`src/rtl/regbus_arb.sv`:
```
// Two-master round-robin arbiter/sequencer for the peripheral register bus.
// Latency: strobe+gnt one cycle after req is sampled; read return two cycles after the strobe.
// Backpressure: one command in flight; requests wait in IDLE, reads time out after TIMEOUT cycles.
module regbus_arb #(
   parameter int          TIMEOUT  = 15,
   parameter logic [31:0] ERR_DATA = 32'h0000_0000
) (
   input  logic        clk,
   input  logic        rstb,
   input  logic        m0_req,
   input  logic        m0_we,
   input  logic [3:0]  m0_be,
   input  logic [15:0] m0_addr,
   input  logic [31:0] m0_wdata,
   output logic        m0_gnt,
   output logic [31:0] m0_rdata,
   output logic        m0_rvalid,
   output logic        m0_rerr,
   input  logic        m1_req,
   input  logic        m1_we,
   input  logic [3:0]  m1_be,
   input  logic [15:0] m1_addr,
   input  logic [31:0] m1_wdata,
   output logic        m1_gnt,
   output logic [31:0] m1_rdata,
   output logic        m1_rvalid,
   output logic        m1_rerr,
   output logic        s_wr_en,
   output logic [3:0]  s_be,
   output logic [15:0] s_wr_addr,
   output logic [31:0] s_wdata,
   output logic        s_rd_en,
   output logic [15:0] s_rd_addr,
   input  logic [31:0] s_rdata,
   input  logic        s_rd_rdy
);

   localparam logic [1:0] S_IDLE  = 2'd0;
   localparam logic [1:0] S_CMD   = 2'd1;
   localparam logic [1:0] S_RWAIT = 2'd2;

   // Timeout fires once the incremented wait count would reach TIMEOUT-1.
   localparam logic [8:0] TO_LAST = 9'(TIMEOUT - 1);

   logic [1:0]  state;
   logic        last_gnt;
   logic        owner;
   logic [7:0]  cnt;

   logic        sel;
   logic        sel_we;
   logic [3:0]  sel_be;
   logic [15:0] sel_addr;
   logic [31:0] sel_wdata;
   logic        cnt_done;

   // Pick the winning master and mux its command fields; contention goes to the master not granted last.
   always_comb begin
      sel       = m1_req && (!m0_req || !last_gnt);
      sel_we    = sel ? m1_we    : m0_we;
      sel_be    = sel ? m1_be    : m0_be;
      sel_addr  = sel ? m1_addr  : m0_addr;
      sel_wdata = sel ? m1_wdata : m0_wdata;
      cnt_done  = ({1'b0, cnt} + 9'd1) >= TO_LAST;
   end

   // Sequencer: issue one command, then wait for read data or time out; pulses default low each cycle.
   always_ff @(posedge clk or negedge rstb) begin
      if (!rstb) begin
         state     <= S_IDLE;
         last_gnt  <= 1'b1;
         owner     <= 1'b0;
         cnt       <= 8'd0;
         m0_gnt    <= 1'b0;
         m1_gnt    <= 1'b0;
         m0_rdata  <= 32'd0;
         m1_rdata  <= 32'd0;
         m0_rvalid <= 1'b0;
         m1_rvalid <= 1'b0;
         m0_rerr   <= 1'b0;
         m1_rerr   <= 1'b0;
         s_wr_en   <= 1'b0;
         s_be      <= 4'd0;
         s_wr_addr <= 16'd0;
         s_wdata   <= 32'd0;
         s_rd_en   <= 1'b0;
         s_rd_addr <= 16'd0;
      end else begin
         m0_gnt    <= 1'b0;
         m1_gnt    <= 1'b0;
         m0_rvalid <= 1'b0;
         m1_rvalid <= 1'b0;
         m0_rerr   <= 1'b0;
         m1_rerr   <= 1'b0;
         s_wr_en   <= 1'b0;
         s_rd_en   <= 1'b0;
         case (state)
            S_IDLE: begin
               if (m0_req || m1_req) begin
                  if (sel_we) begin
                     s_wr_en   <= 1'b1;
                     s_be      <= sel_be;
                     s_wr_addr <= sel_addr;
                     s_wdata   <= sel_wdata;
                  end else begin
                     s_rd_en   <= 1'b1;
                     s_rd_addr <= sel_addr;
                  end
                  m0_gnt   <= !sel;
                  m1_gnt   <= sel;
                  last_gnt <= sel;
                  owner    <= sel;
                  state    <= S_CMD;
               end
            end
            S_CMD: begin
               // The read strobe is still high here, so it tells us which way to go.
               if (s_rd_en) begin
                  cnt   <= 8'd0;
                  state <= S_RWAIT;
               end else begin
                  state <= S_IDLE;
               end
            end
            S_RWAIT: begin
               if (s_rd_rdy || cnt_done) begin
                  if (owner) begin
                     m1_rdata  <= s_rd_rdy ? s_rdata : ERR_DATA;
                     m1_rvalid <= 1'b1;
                     m1_rerr   <= !s_rd_rdy;
                  end else begin
                     m0_rdata  <= s_rd_rdy ? s_rdata : ERR_DATA;
                     m0_rvalid <= 1'b1;
                     m0_rerr   <= !s_rd_rdy;
                  end
                  state <= S_IDLE;
               end else begin
                  cnt <= cnt + 8'd1;
               end
            end
            default: state <= S_IDLE;
         endcase
      end
   end

endmodule

```
`config.mk`:
```
export PLATFORM = asap7
export DESIGN_NAME = regbus_arb
export DESIGN_NICKNAME = d
export VERILOG_FILES = /design/src/rtl/regbus_arb.sv
export SDC_FILE = /design/constraint.sdc
export NUM_CORES = 1
export LEC_CHECK = 0
export BUFFER_PORTS_ARGS = -buffer_cell BUFx2_ASAP7_75t_R
export CORE_MARGIN = 1.5
export CORE_UTILIZATION = 29
export CORNER = BC
export CTS_CLUSTER_DIAMETER = 5
export CTS_CLUSTER_SIZE = 24
export DETAILED_ROUTE_END_ITERATION = 16
export SETUP_SLACK_MARGIN = 30.0
export SKIP_CTS_REPAIR_TIMING = 1
export SLEW_MARGIN = 15
export SYNTH_ARGS = -nofsm -noshare
export SYNTH_HDL_FRONTEND = slang
export SYNTH_SLANG_ARGS = --single-unit
```
`constraint.sdc`:
```
# times in ps, capacitances in fF
create_clock -name clk -period 245 [get_ports clk]
set_input_delay 12.25 -clock clk [delete_from_list [all_inputs] [get_ports clk]]
set_output_delay 12.25 -clock clk [all_outputs]
set_load 2 [all_outputs]
```
==> summary.txt, run 1 <==
Timing
  • Final worst setup slack: 8.651 ps
  • Slew headroom: 0.5048
  • Final Max Tran Viols: 0
  • Hold slack: -15.88 ps
  • Setup_tns: 0 ps
  • Final hold vios: 16
  • Final setup skew: 3.740 ps
  • Tmin final: 236.3 ps
  • Max Freq: 4.231 GHz
  • Final Cycle Share: 0.9647
  • # setup viols final: 0
  • Slew @ Worst Pin: 158.5 ps
  • RSZ-0062 raised after global routing: false

Logic synthesis
  • Post-synthesis xor/xnor area fraction: 0
  • Synth async-reset ratio: 1.000
  • Yosys warning total: 1
  • Simple-Gate Fraction of Synth Area: 0.2146
  • Post-synthesis sequential element count: 152
  • Yosys top cell area share: 0.5253
  • Most frequent cell after synthesis: DFFASRHQNx1
  • Yosys cell types: 23
  • Compound-cell area share of the yosys netlist: 0.1656
  • Adder-cell area share of the yosys netlist: 0
  • Largest family of logic cells by synthesized area: simple AND/OR/NAND/NOR gates
  • Post-Synthesis Cells: 798
  • Largest cells by area after synthesis: DFFASRHQNx1 (53%), AND2x2 (9.2%), AO21x1 (8.0%)
  • Seq/Total Area, Yosys: 0.5253
  • Main synth FF type: DFFASRHQNx1
  • Most common library cells after synthesis: DFFASRHQNx1 (152), INVx1 (151), AND2x2 (115)
  • Post-Syn Area: 109.7 um2
  • Mapped Avg Cell Area: 0.1375 um2
  • Synth area leader: DFFASRHQNx1

Worst hold path
  • Worst hold path class: in2reg
  • Hold Path End: s_wdata[11]
  • Hold path start: m1_wdata[11]
  • Hold Path Depth: 4

Outcome
  • Outcome: finished with violations
  • Failing checks: hold timing

Power and ir drop
  • Leak Pwr: 86.24 nW
  • Pwr Density: 29900 nW/um2
  • Max VDD drop: 6.679 mV

Placed design
  • HPWL after DPL: 2274 um
  • I/O Buffers: 282
  • Routability cong.: 0.5663
  • Setup slack at placement: 37.43 ps
  • Placed cells: 1355

Layout
  • Fraction of layout cells with a size suffix above 1: 0.5173
  • Fillcell total: 1844
  • Non-Filler Instances: 1675
  • Area delta synth->final: 51.78%
  • Final nets: 1663
  • Seq. cell area: 57.62 um2
  • Antenna Cells: 0
  • Area of the multi-input gates: 41.71 um2

Clock network
  • Clock Latency Late Sink: 62 ps
  • Clock sinks: 152
  • H-Tree Level Count: 4
  • Clk buf depth: 2
  • CTS tree: built
  • Total CTS buffers: 17
  • Clk slew on worst S/H paths: 12 ps
  • Clock root cell: BUFx4

Setup path
  • FF-to-FF End: s_wr_addr[5]
  • Length in cells of the worst reg-to-reg path: 5
  • Crit Path Max Fanout: 52
  • Setup slack, reg-to-reg: 9 ps
  • Critical path launch point type: flip-flop
  • RR Startpoint: last_gnt
  • Critical Path AT: 284 ps
  • Worst EP required: 292 ps
  • Crit Path Class: reg2reg
  • Critical path capture point type: flip-flop

Route
  • Routed Antenna Nets: 0
  • Drc violations: 0
  • Post-DR vias/cell: 5.837
  • Initial DRT Pass Iterations: 3
  • Wire per inst: 1.906 um
  • 1st-iter DRT viols: 186
  • Via count: 9777
  • WL final: 3192 um

Global route
  • GR Overflow Total: 0
  • Largest net degree at the start of global routing: 54
  • First-pass GRT wire length: 4464 um
  • Vias in the first global route: 7863
  • Gr usage total: 0.06980

Die
  • Starting Density: 0.2952
  • Die width: 22.45 um
  • I/O pin cnt: 283
  • Chip height: 22.45 um
  • Site Rows: 71
  • Core Area: 371.6 um2
  • Die ar.: 504.0 um2

Job
  • MaxCap Viol Count: 0
## state kept, by name (all words and copies together) (netlist names)
name,cells
m1_rerr,1
s_rd_addr,16
m1_rvalid,1
m1_gnt,1
m0_rvalid,1
state,2
s_wr_en,1
m1_rdata,32
m0_rdata,32
m0_gnt,1
s_be,4
s_wdata,32
last_gnt,1
m0_rerr,1
owner,1
s_rd_en,1
s_wr_addr,16
cnt,8
## area by class of cell
cell class,count,area share
repair buffers,598,0.2679
well taps,142,0.02487
inverters,154,0.04072
clock buffers,23,0.02539
clock inverters,9,0.004641
flip-flops and latches,152,0.3461
tie cells,152,0.03993
multi-input cells,445,0.2505
## metrics by stage
step	utilization	instance area [um2]	total power [W]
after detailed placement	0.3778	140.4	0.003992
after global placement	0.3778	140.4	0.003977
after global routing	0.4480	166.5	0.005176
after floorplan	-	116.3	0.003270
final	0.4480	166.5	0.004978
after CTS	0.3912	145.4	0.004877
## power breakdown
part | internal (W) | switching, W
Combinational | 0.00121 | 0.00117
Clock | 0.000495 | 0.000383
Sequential | 0.00149 | 0.000224
Total | 0.00320 | 0.00178
## cells in the final DEF (no fill, tap or decap), types with 4 or more instances in the layout
cell type      n
NOR2x1         6
INVx1        151
AND2x2       115
AOI21x1       36
DFFASRHQNx1  152
OR3x1          4
NAND2x1       93
BUFx6f         8
TIEHIx1      152
BUFx3         27
OA21x2        36
BUFx10        16
BUFx2        565
AO21x1       100
AND4x1        39
INVx3          4
## logic make-up (layout without fill, tap and decap cells)
family	count (synthesis)	count (layout)
compound gates	183	183
simple gates	262	262
flops	152	152
buf+inv	200	784
other cells	1	152
## worst max-delay path by stage
stage | end | cells past startpoint | startpoint
after detailed placement | s_wr_addr[13] | 5 | last_gnt
after floorplan | s_wr_addr[13] | 6 | last_gnt
final | s_wr_addr[5] | 5 | last_gnt
after global routing | s_wr_addr[5] | 5 | last_gnt
after CTS | s_wr_addr[13] | 5 | last_gnt
after global placement | s_wr_addr[11] | 5 | last_gnt
## critical path: stages (launching register included)
cell and delay [ps]:
DFFASRHQNx1 52, OAI21x1 22, AO21x1 24, BUFx4 33, AO21x1 27, OA21x2 16
## layer usage
metal  part of all wire  routed length [um]  up-vias  global-route usage
M4                 0.14                 444      131             0.04643
M5                0.039                 125        2             0.02254
M3                 0.44                1414      654              0.1217
M7                    0                   0        -                   0
M6                    0                   0        0                   0
M1                    -                   -     3769                   -
M2                 0.38                1208     5221              0.1561
(Power assumes the default switching activity.)
==> run 2: changes to the inputs <==
Settings changed: CORE_UTILIZATION 29 to 52, PLACE_DENSITY from default to 0.82, SKIP_LAST_GASP from default to 1.
==> summary.txt, run 2 (same netlist as run 1, synthesis figures left out) <==
Outcome
  • Outcome: finished with violations
  • Failing checks: hold timing

Power and ir drop
  • Net Sw Frac: 0.3696 (+0.01180)
  • Logic pwr share: 0.481 (+0.002)
  • Leak Pwr: 84.63 nW (-1.9%)
  • Clock power frac: 0.175 (about the same)
  • Pwr Density: 30540 nW/um2 (+2.2%)
  • Switching power: 0.001854 W (+4.1%)
  • Reg power frac: 0.344 (about the same)
  • Max VDD drop: 10.04 mV (+50%)
  • Internal: 0.003162 W (-1.1%)
  • Pwr Total: 0.005016 W (+0.77%)

Layout
  • Commonest non-fill, non-tap cells in the layout: BUFx2 (552), DFFASRHQNx1 (152), TIEHIx1 (152)
  • Fraction of layout cells with a size suffix above 1: 0.5090 (-0.008328)
  • Antenna Cells: 0 (unchanged)
  • Fillcell total: 844 (-54%)
  • Final nets: 1637 (-1.6%)
  • Most common cell after layout, fill and taps aside: BUFx2
  • Largest regs: m0_rdata (32), m1_rdata (32), s_wdata (32)
  • Final instance area: 164.2 um2 (-1.4%)
  • Area delta synth->final: 49.71%

Global route
  • GR Overflow Total: 0 (unchanged)
  • Gr usage total: 0.1052 (+0.03541)
  • Largest net degree at the start of global routing: 57 (+5.6%)
  • Vias in the first global route: 8039 (+2.2%)
  • First-pass GRT wire length: 4145 um (-7.1%)

Timing
  • Max Freq: 4.678 GHz (+11%)
  • Setup_tns: 0 ps (unchanged)
  • Final worst setup slack: 31.22 ps (+22.56 ps)
  • RSZ-0062 raised after global routing: false
  • # setup viols final: 0 (unchanged)
  • Final setup skew: 3.844 ps (+0.1036 ps)
  • Tmin final: 213.8 ps (-22.56 ps)
  • Final Max Tran Viols: 0 (unchanged)
  • Hold slack: -14.93 ps (+0.9474 ps)
  • Slew headroom: 0.5056 (+0.0008870)
  • Final hold vios: 25 (+9)
  • Slew @ Worst Pin: 158.2 ps (-0.2836 ps)
  • Final Cycle Share: 0.8726 (-0.09210)

Setup path
  • Setup slack, reg-to-reg: 31 ps (+23 ps)
  • Critical path capture point type: flip-flop
  • Crit Path Max Fanout: 33 (-37%)
  • Critical Path AT: 261 ps (-22 ps)
  • Critical path launch point type: flip-flop
  • Worst EP required: 293 ps (about the same)
  • Crit Path Class: reg2reg
  • Length in cells of the worst reg-to-reg path: 6 (+1)
  • RR Startpoint: last_gnt
  • FF-to-FF End: s_be[3]

Route
  • Via count: 10080 (+3.1%)
  • Routed Antenna Nets: 0 (unchanged)
  • Initial DRT Pass Iterations: 4 (+1)
  • WL final: 3208 um (+0.50%)
  • Drc violations: 0 (unchanged)
  • Routed length on M3: 1567 um (+11%)
  • M4 WL post-DR: 516 um (+16%)
  • Wire per inst: 1.989 um (+4.4%)
  • Post-DR vias/cell: 6.251 (+7.1%)
  • M2 wire length: 969 um (-20%)
  • 1st-iter DRT viols: 245 (+32%)

Clock network
  • Clock Latency Late Sink: 62 ps (about the same)
  • Clk slew on worst S/H paths: 14 ps (about the same)
  • Total CTS buffers: 17 (unchanged)
  • Clock sinks: 152 (unchanged)
  • H-Tree Level Count: 4 (unchanged)
  • Clock root cell: BUFx4
  • CTS tree: built
  • Clk buf depth: 2 (unchanged)

Worst hold path
  • Hold path start: m1_be[1]
  • Hold Path End: s_be[1]
  • Worst hold path class: in2reg
  • Hold Path Depth: 4 (unchanged)

Job
  • MaxCap Viol Count: 0 (unchanged)

Die
  • Site Rows: 53 (-25%)
  • Die ar.: 307.1 um2 (-39%)
  • Core Area: 207.1 um2 (-44%)
  • I/O pin cnt: 283 (unchanged)
  • Die width: 17.52 um (-22%)
  • Starting Density: 0.5297 (+0.2345)
  • Chip height: 17.52 um (-22%)

Placed design
  • Placed inst area: 138.7 um2 (-1.2%)
  • I/O Buffers: 282 (unchanged)
  • HPWL after DPL: 2069 um (-9.0%)
  • Routability cong.: 0.5597 (-1.2%)
  • Setup slack at placement: 42.02 ps (+4.587 ps)
-- run 2: worst max-delay path, cell delays in order (launching register included) --
cell	delay (ps)
DFFASRHQNx1	52
OA211x2	27
AO21x1	20
NAND2x2	23
BUFx6f	30
AOI21x1	16
BUFx2	16
-- run 2: per-layer routing --
layer | share of wire | GRT usage
M2 | 0.30 | 0.2282
M3 | 0.49 | 0.1952
M4 | 0.16 | 0.06278
M5 | 0.048 | 0.03600
M6 | 0 | 0
M7 | 0 | 0
-- run 2: how the worst max path moves through the flow --
stage               startpoint            end  cells past startpoint
global route          last_gnt        s_be[3]                      6
detailed placement    last_gnt  s_rd_addr[11]                      5
finish                last_gnt        s_be[3]                      6
floorplan             last_gnt  s_wr_addr[13]                      6
CTS                   last_gnt   s_rd_addr[1]                      5
global placement      last_gnt  s_rd_addr[11]                      5
-- run 2: area by class of cell --
cell class | count | area [um2] | area share
well taps | 106 | 3.091 | 0.01882
multi-input cells | 445 | 41.71 | 0.2540
tie cells | 152 | 6.648 | 0.04048
repair buffers | 572 | 42.53 | 0.2590
clock inverters | 13 | 2.172 | 0.01323
clock buffers | 19 | 3.674 | 0.02237
flip-flops and latches | 152 | 57.62 | 0.3509
inverters | 154 | 6.780 | 0.04128
-- run 2: per-stage QoR --
stage	util	cells
after floorplan	-	949
after global placement	0.6697	1311
after detailed placement	0.6697	1311
after CTS	0.6980	1343
after global routing	0.7930	1613
final	0.7930	1613
-- run 2: power by group through the flow --
stage               clock, W  sequential (W)  combinational, W
CTS                 0.000880         0.00172           0.00223
floorplan                  0         0.00171           0.00156
finish              0.000877         0.00172           0.00241
detailed placement         0         0.00174           0.00222
global placement           0         0.00173           0.00220
global route        0.000907         0.00174           0.00251
==> run 3: changes to the inputs <==
Settings changed: ABC_AREA from default to 1, CORE_UTILIZATION 52 to 54.
==> summary.txt, run 3 <==
Global route
  • Vias in the first global route: 8615 (+7.2%)
  • GR Overflow Total: 0 (unchanged)
  • M2 Use GR: 0.2110 (-0.01720)
  • M4 Use GR: 0.05981 (-0.002973)
  • Gr usage total: 0.09942 (-0.005794)
  • Routing usage on M3: 0.1896 (-0.005636)
  • GR peak layer: M2
  • First-pass GRT wire length: 4427 um (+6.8%)
  • Largest net degree at the start of global routing: 66 (+16%)

Timing
  • Final Cycle Share: 0.9940 (+0.1214)
  • Final hold vios: 0 (-100%)
  • Slew @ Worst Pin: 165.7 ps (+7.548 ps)
  • Setup_tns: 0 ps (unchanged)
  • RSZ-0062 raised after global routing: true
  • Max Freq: 4.106 GHz (-12%)
  • Tmin final: 243.5 ps (+29.75 ps)
  • # setup viols final: 0 (unchanged)
  • Final setup skew: 3.698 ps (-0.1460 ps)
  • Final worst setup slack: 1.469 ps (-29.75 ps)
  • Slew headroom: 0.4821 (-0.02359)
  • Final Max Tran Viols: 0 (unchanged)

Logic synthesis
  • Most common library cells after synthesis: INVx1 (157), DFFASRHQNx1 (152), AO21x1 (124)
  • Post-synthesis xor/xnor area fraction: 0.002584 (+0.002584)
  • Mapped Avg Cell Area: 0.1443 um2 (+5.0%)
  • Most frequent cell after synthesis: INVx1
  • Yosys top cell area share: 0.4440 (-0.08121)
  • Main synth FF type: DFFASRHQNx1
  • Yosys warning total: 1 (unchanged)
  • Seq/Total Area, Yosys: 0.4440 (-0.08121)
  • Largest family of logic cells by synthesized area: simple AND/OR/NAND/NOR gates
  • Post-synthesis sequential element count: 152 (unchanged)
  • Adder-cell area share of the yosys netlist: 0 (unchanged)
  • Post-Syn Area: 129.8 um2 (+18%)
  • Synth area leader: DFFASRHQNx1
  • Synth async-reset ratio: 1.000 (unchanged)
  • Compound-cell area share of the yosys netlist: 0.1510 (-0.01459)
  • Yosys cell types: 23 (unchanged)
  • Post-Synthesis Cells: 899 (+13%)
  • Largest cells by area after synthesis: DFFASRHQNx1 (44%), AO21x1 (8.4%), NOR2x1 (7.6%)
  • Simple-Gate Fraction of Synth Area: 0.3054 (+0.09075)

Clock network
  • Clock root cell: BUFx4
  • CTS tree: built
  • Clk slew on worst S/H paths: 12 ps (-2 ps)
  • Clk buf depth: 2 (unchanged)
  • H-Tree Level Count: 4 (unchanged)
  • Clock sinks: 152 (unchanged)
  • Total CTS buffers: 17 (unchanged)
  • Clock Latency Late Sink: 62 ps (about the same)

Die
  • Die ar.: 342.3 um2 (+11%)
  • Die width: 18.50 um (+5.6%)
  • Starting Density: 0.5557 (+0.02598)
  • Site Rows: 56 (+5.7%)
  • I/O pin cnt: 283 (unchanged)
  • Chip height: 18.50 um (+5.6%)
  • Core Area: 233.5 um2 (+13%)

Outcome
  • Outcome: completed

Setup path
  • Critical path launch point type: flip-flop
  • RR Startpoint: cnt[0]
  • Critical path capture point type: flip-flop
  • Cell family with most CP delay: buffers and inverters
  • CP cell instances: BUFx3 > XNOR2x2 > OAI21x1 > NOR2x2 > NAND2x2 > OAI21x1 > BUFx6f > INVx8 > BUFx12f > AOI21x1 > NOR2x2
  • Crit Path Class: reg2reg
  • Slowest stage delay, CP: 52 ps (about the same)
  • Worst path slowest cell: DFFASRHQNx1
  • Worst EP required: 292 ps (about the same)
  • Critical Path AT: 290 ps (+29 ps)
  • Crit Path Max Fanout: 7 (-79%)
  • Worst Path Buf+Inv: 4 (+2)
  • Worst setup startpoint: cnt[0]

Job
  • MaxCap Viol Count: 0 (unchanged)

Placed design
  • Setup slack at placement: 2.603 ps (-39.41 ps)
  • HPWL after DPL: 2231 um (+7.8%)
  • I/O Buffers: 282 (unchanged)
  • Placed inst area: 159.0 um2 (+15%)
  • Routability cong.: 0.5560 (-0.66%)
  • Placed cells: 1421 (+8.4%)

Route
  • Post-DR vias/cell: 6.395 (+2.3%)
  • Routed Antenna Nets: 0 (unchanged)
  • Drc violations: 0 (unchanged)
  • 1st-iter DRT viols: 210 (-14%)
  • Via count: 11400 (+13%)
  • Wire per inst: 2.181 um (+9.7%)
  • WL final: 3887 um (+21%)
  • Initial DRT Pass Iterations: 4 (unchanged)

Layout
  • Final instance area: 190.6 um2 (+16%)
  • Largest regs: m0_rdata (32), m1_rdata (32), s_wdata (32)
  • Fraction of layout cells with a size suffix above 1: 0.5066 (-0.002371)
  • Non-Filler Instances: 1782 (+10%)
  • Most common cell after layout, fill and taps aside: BUFx2
  • Area delta synth->final: 46.89%
  • Antenna Cells: 0 (unchanged)
  • Final nets: 1800 (+10%)
  • Commonest non-fill, non-tap cells in the layout: BUFx2 (582), INVx1 (156), DFFASRHQNx1 (152), TIEHIx1 (152), AO21x1 (124)

Worst hold path
  • Hold path start: m0_addr[7]
  • Worst hold path class: in2reg

Power and ir drop
  • Pwr Total: 0.005617 W (+12%)
  • Leak Pwr: 97.09 nW (+15%)
  • Max VDD drop: 12.70 mV (+26%)
  • Pwr Density: 29470 nW/um2 (-3.5%)
run 3: cell count changes after synthesis, sizes merged, moves of 5 or more:
cell / change
NOR3: +65
AND2: -23
INV: +7
OA21: -36
OAI21: +5
BUF: +11
AND4: -39
AOI21: +31
NOR2: +142
AO21: +22
NAND2: -76
run 3: worst reg2reg max path, stage by stage, from the launching register on:
cell and delay (ps):
DFFASRHQNx1 52, BUFx3 19, XNOR2x2 27, OAI21x1 14, NOR2x2 11, NAND2x2 13
OAI21x1 16, BUFx6f 23, INVx8 12, BUFx12f 19, AOI21x1 11, NOR2x2 11
run 3: area by class of cell:
cell class	count	area (um2)
tie cells	152	6.648
fillers	858	42.91
inverters	161	7.217
clock inverters	9	0.7873
repair inverters	1	0.1166
repair buffers	644	51.03
multi-input cells	528	59.79
flip-flops and latches	152	57.62
well taps	112	3.266
clock buffers	23	4.126
run 3: power breakdown:
part / total [W] / internal, W / switching (W)
Clock: 0.000871 / 0.000483 / 0.000388
Sequential: 0.00172 / 0.00148 / 0.000240
Combinational: 0.00303 / 0.00128 / 0.00175
Total: 0.00562 / 0.00324 / 0.00238
run 3: per-layer routing:
| layer | routed length [um] | vias up | part of all wire |
|---|---|---|---|
| M5 | 224 | 0 | 0.058 |
| M3 | 2019 | 1089 | 0.52 |
| M6 | 0 | 0 | 0 |
| M1 | - | 4093 | - |
| M4 | 552 | 209 | 0.14 |
| M2 | 1091 | 6005 | 0.28 |
| M7 | 0 | - | 0 |
run 3: cell families after synthesis:
family,Yosys count
AOI/OAI and AO/OA,199
xor gates and xnor gates,2
other,1
buffers and inverters,218
DFF,152
and+or+nand+nor,327
run 3: worst paths after layout:
| kind | endpoint | slack [ps] | cells past startpoint |
|---|---|---|---|
| hold / removal | s_rd_addr[7] | 2 | 5 |
| max in group asynchronous | s_wr_addr[11] | 172 | 5 |
| setup reg to reg | m0_rdata[17] | 1 | 11 |
| min in group asynchronous | last_gnt | 2 | 5 |
| hold reg to reg | m1_rdata[20] | 46 | 3 |
| setup / recovery | m0_rdata[17] | 1 | 11 |
run 3: stage by stage:
| stage | util | hold WS [ps] |
|---|---|---|
| CTS | 0.7018 | -37.79 |
| floorplan | - | -13.54 |
| global route | 0.8162 | -0.7329 |
| detailed placement | 0.6808 | 29.72 |
| global placement | 0.6808 | 30.40 |
| finish | 0.8162 | 1.969 |
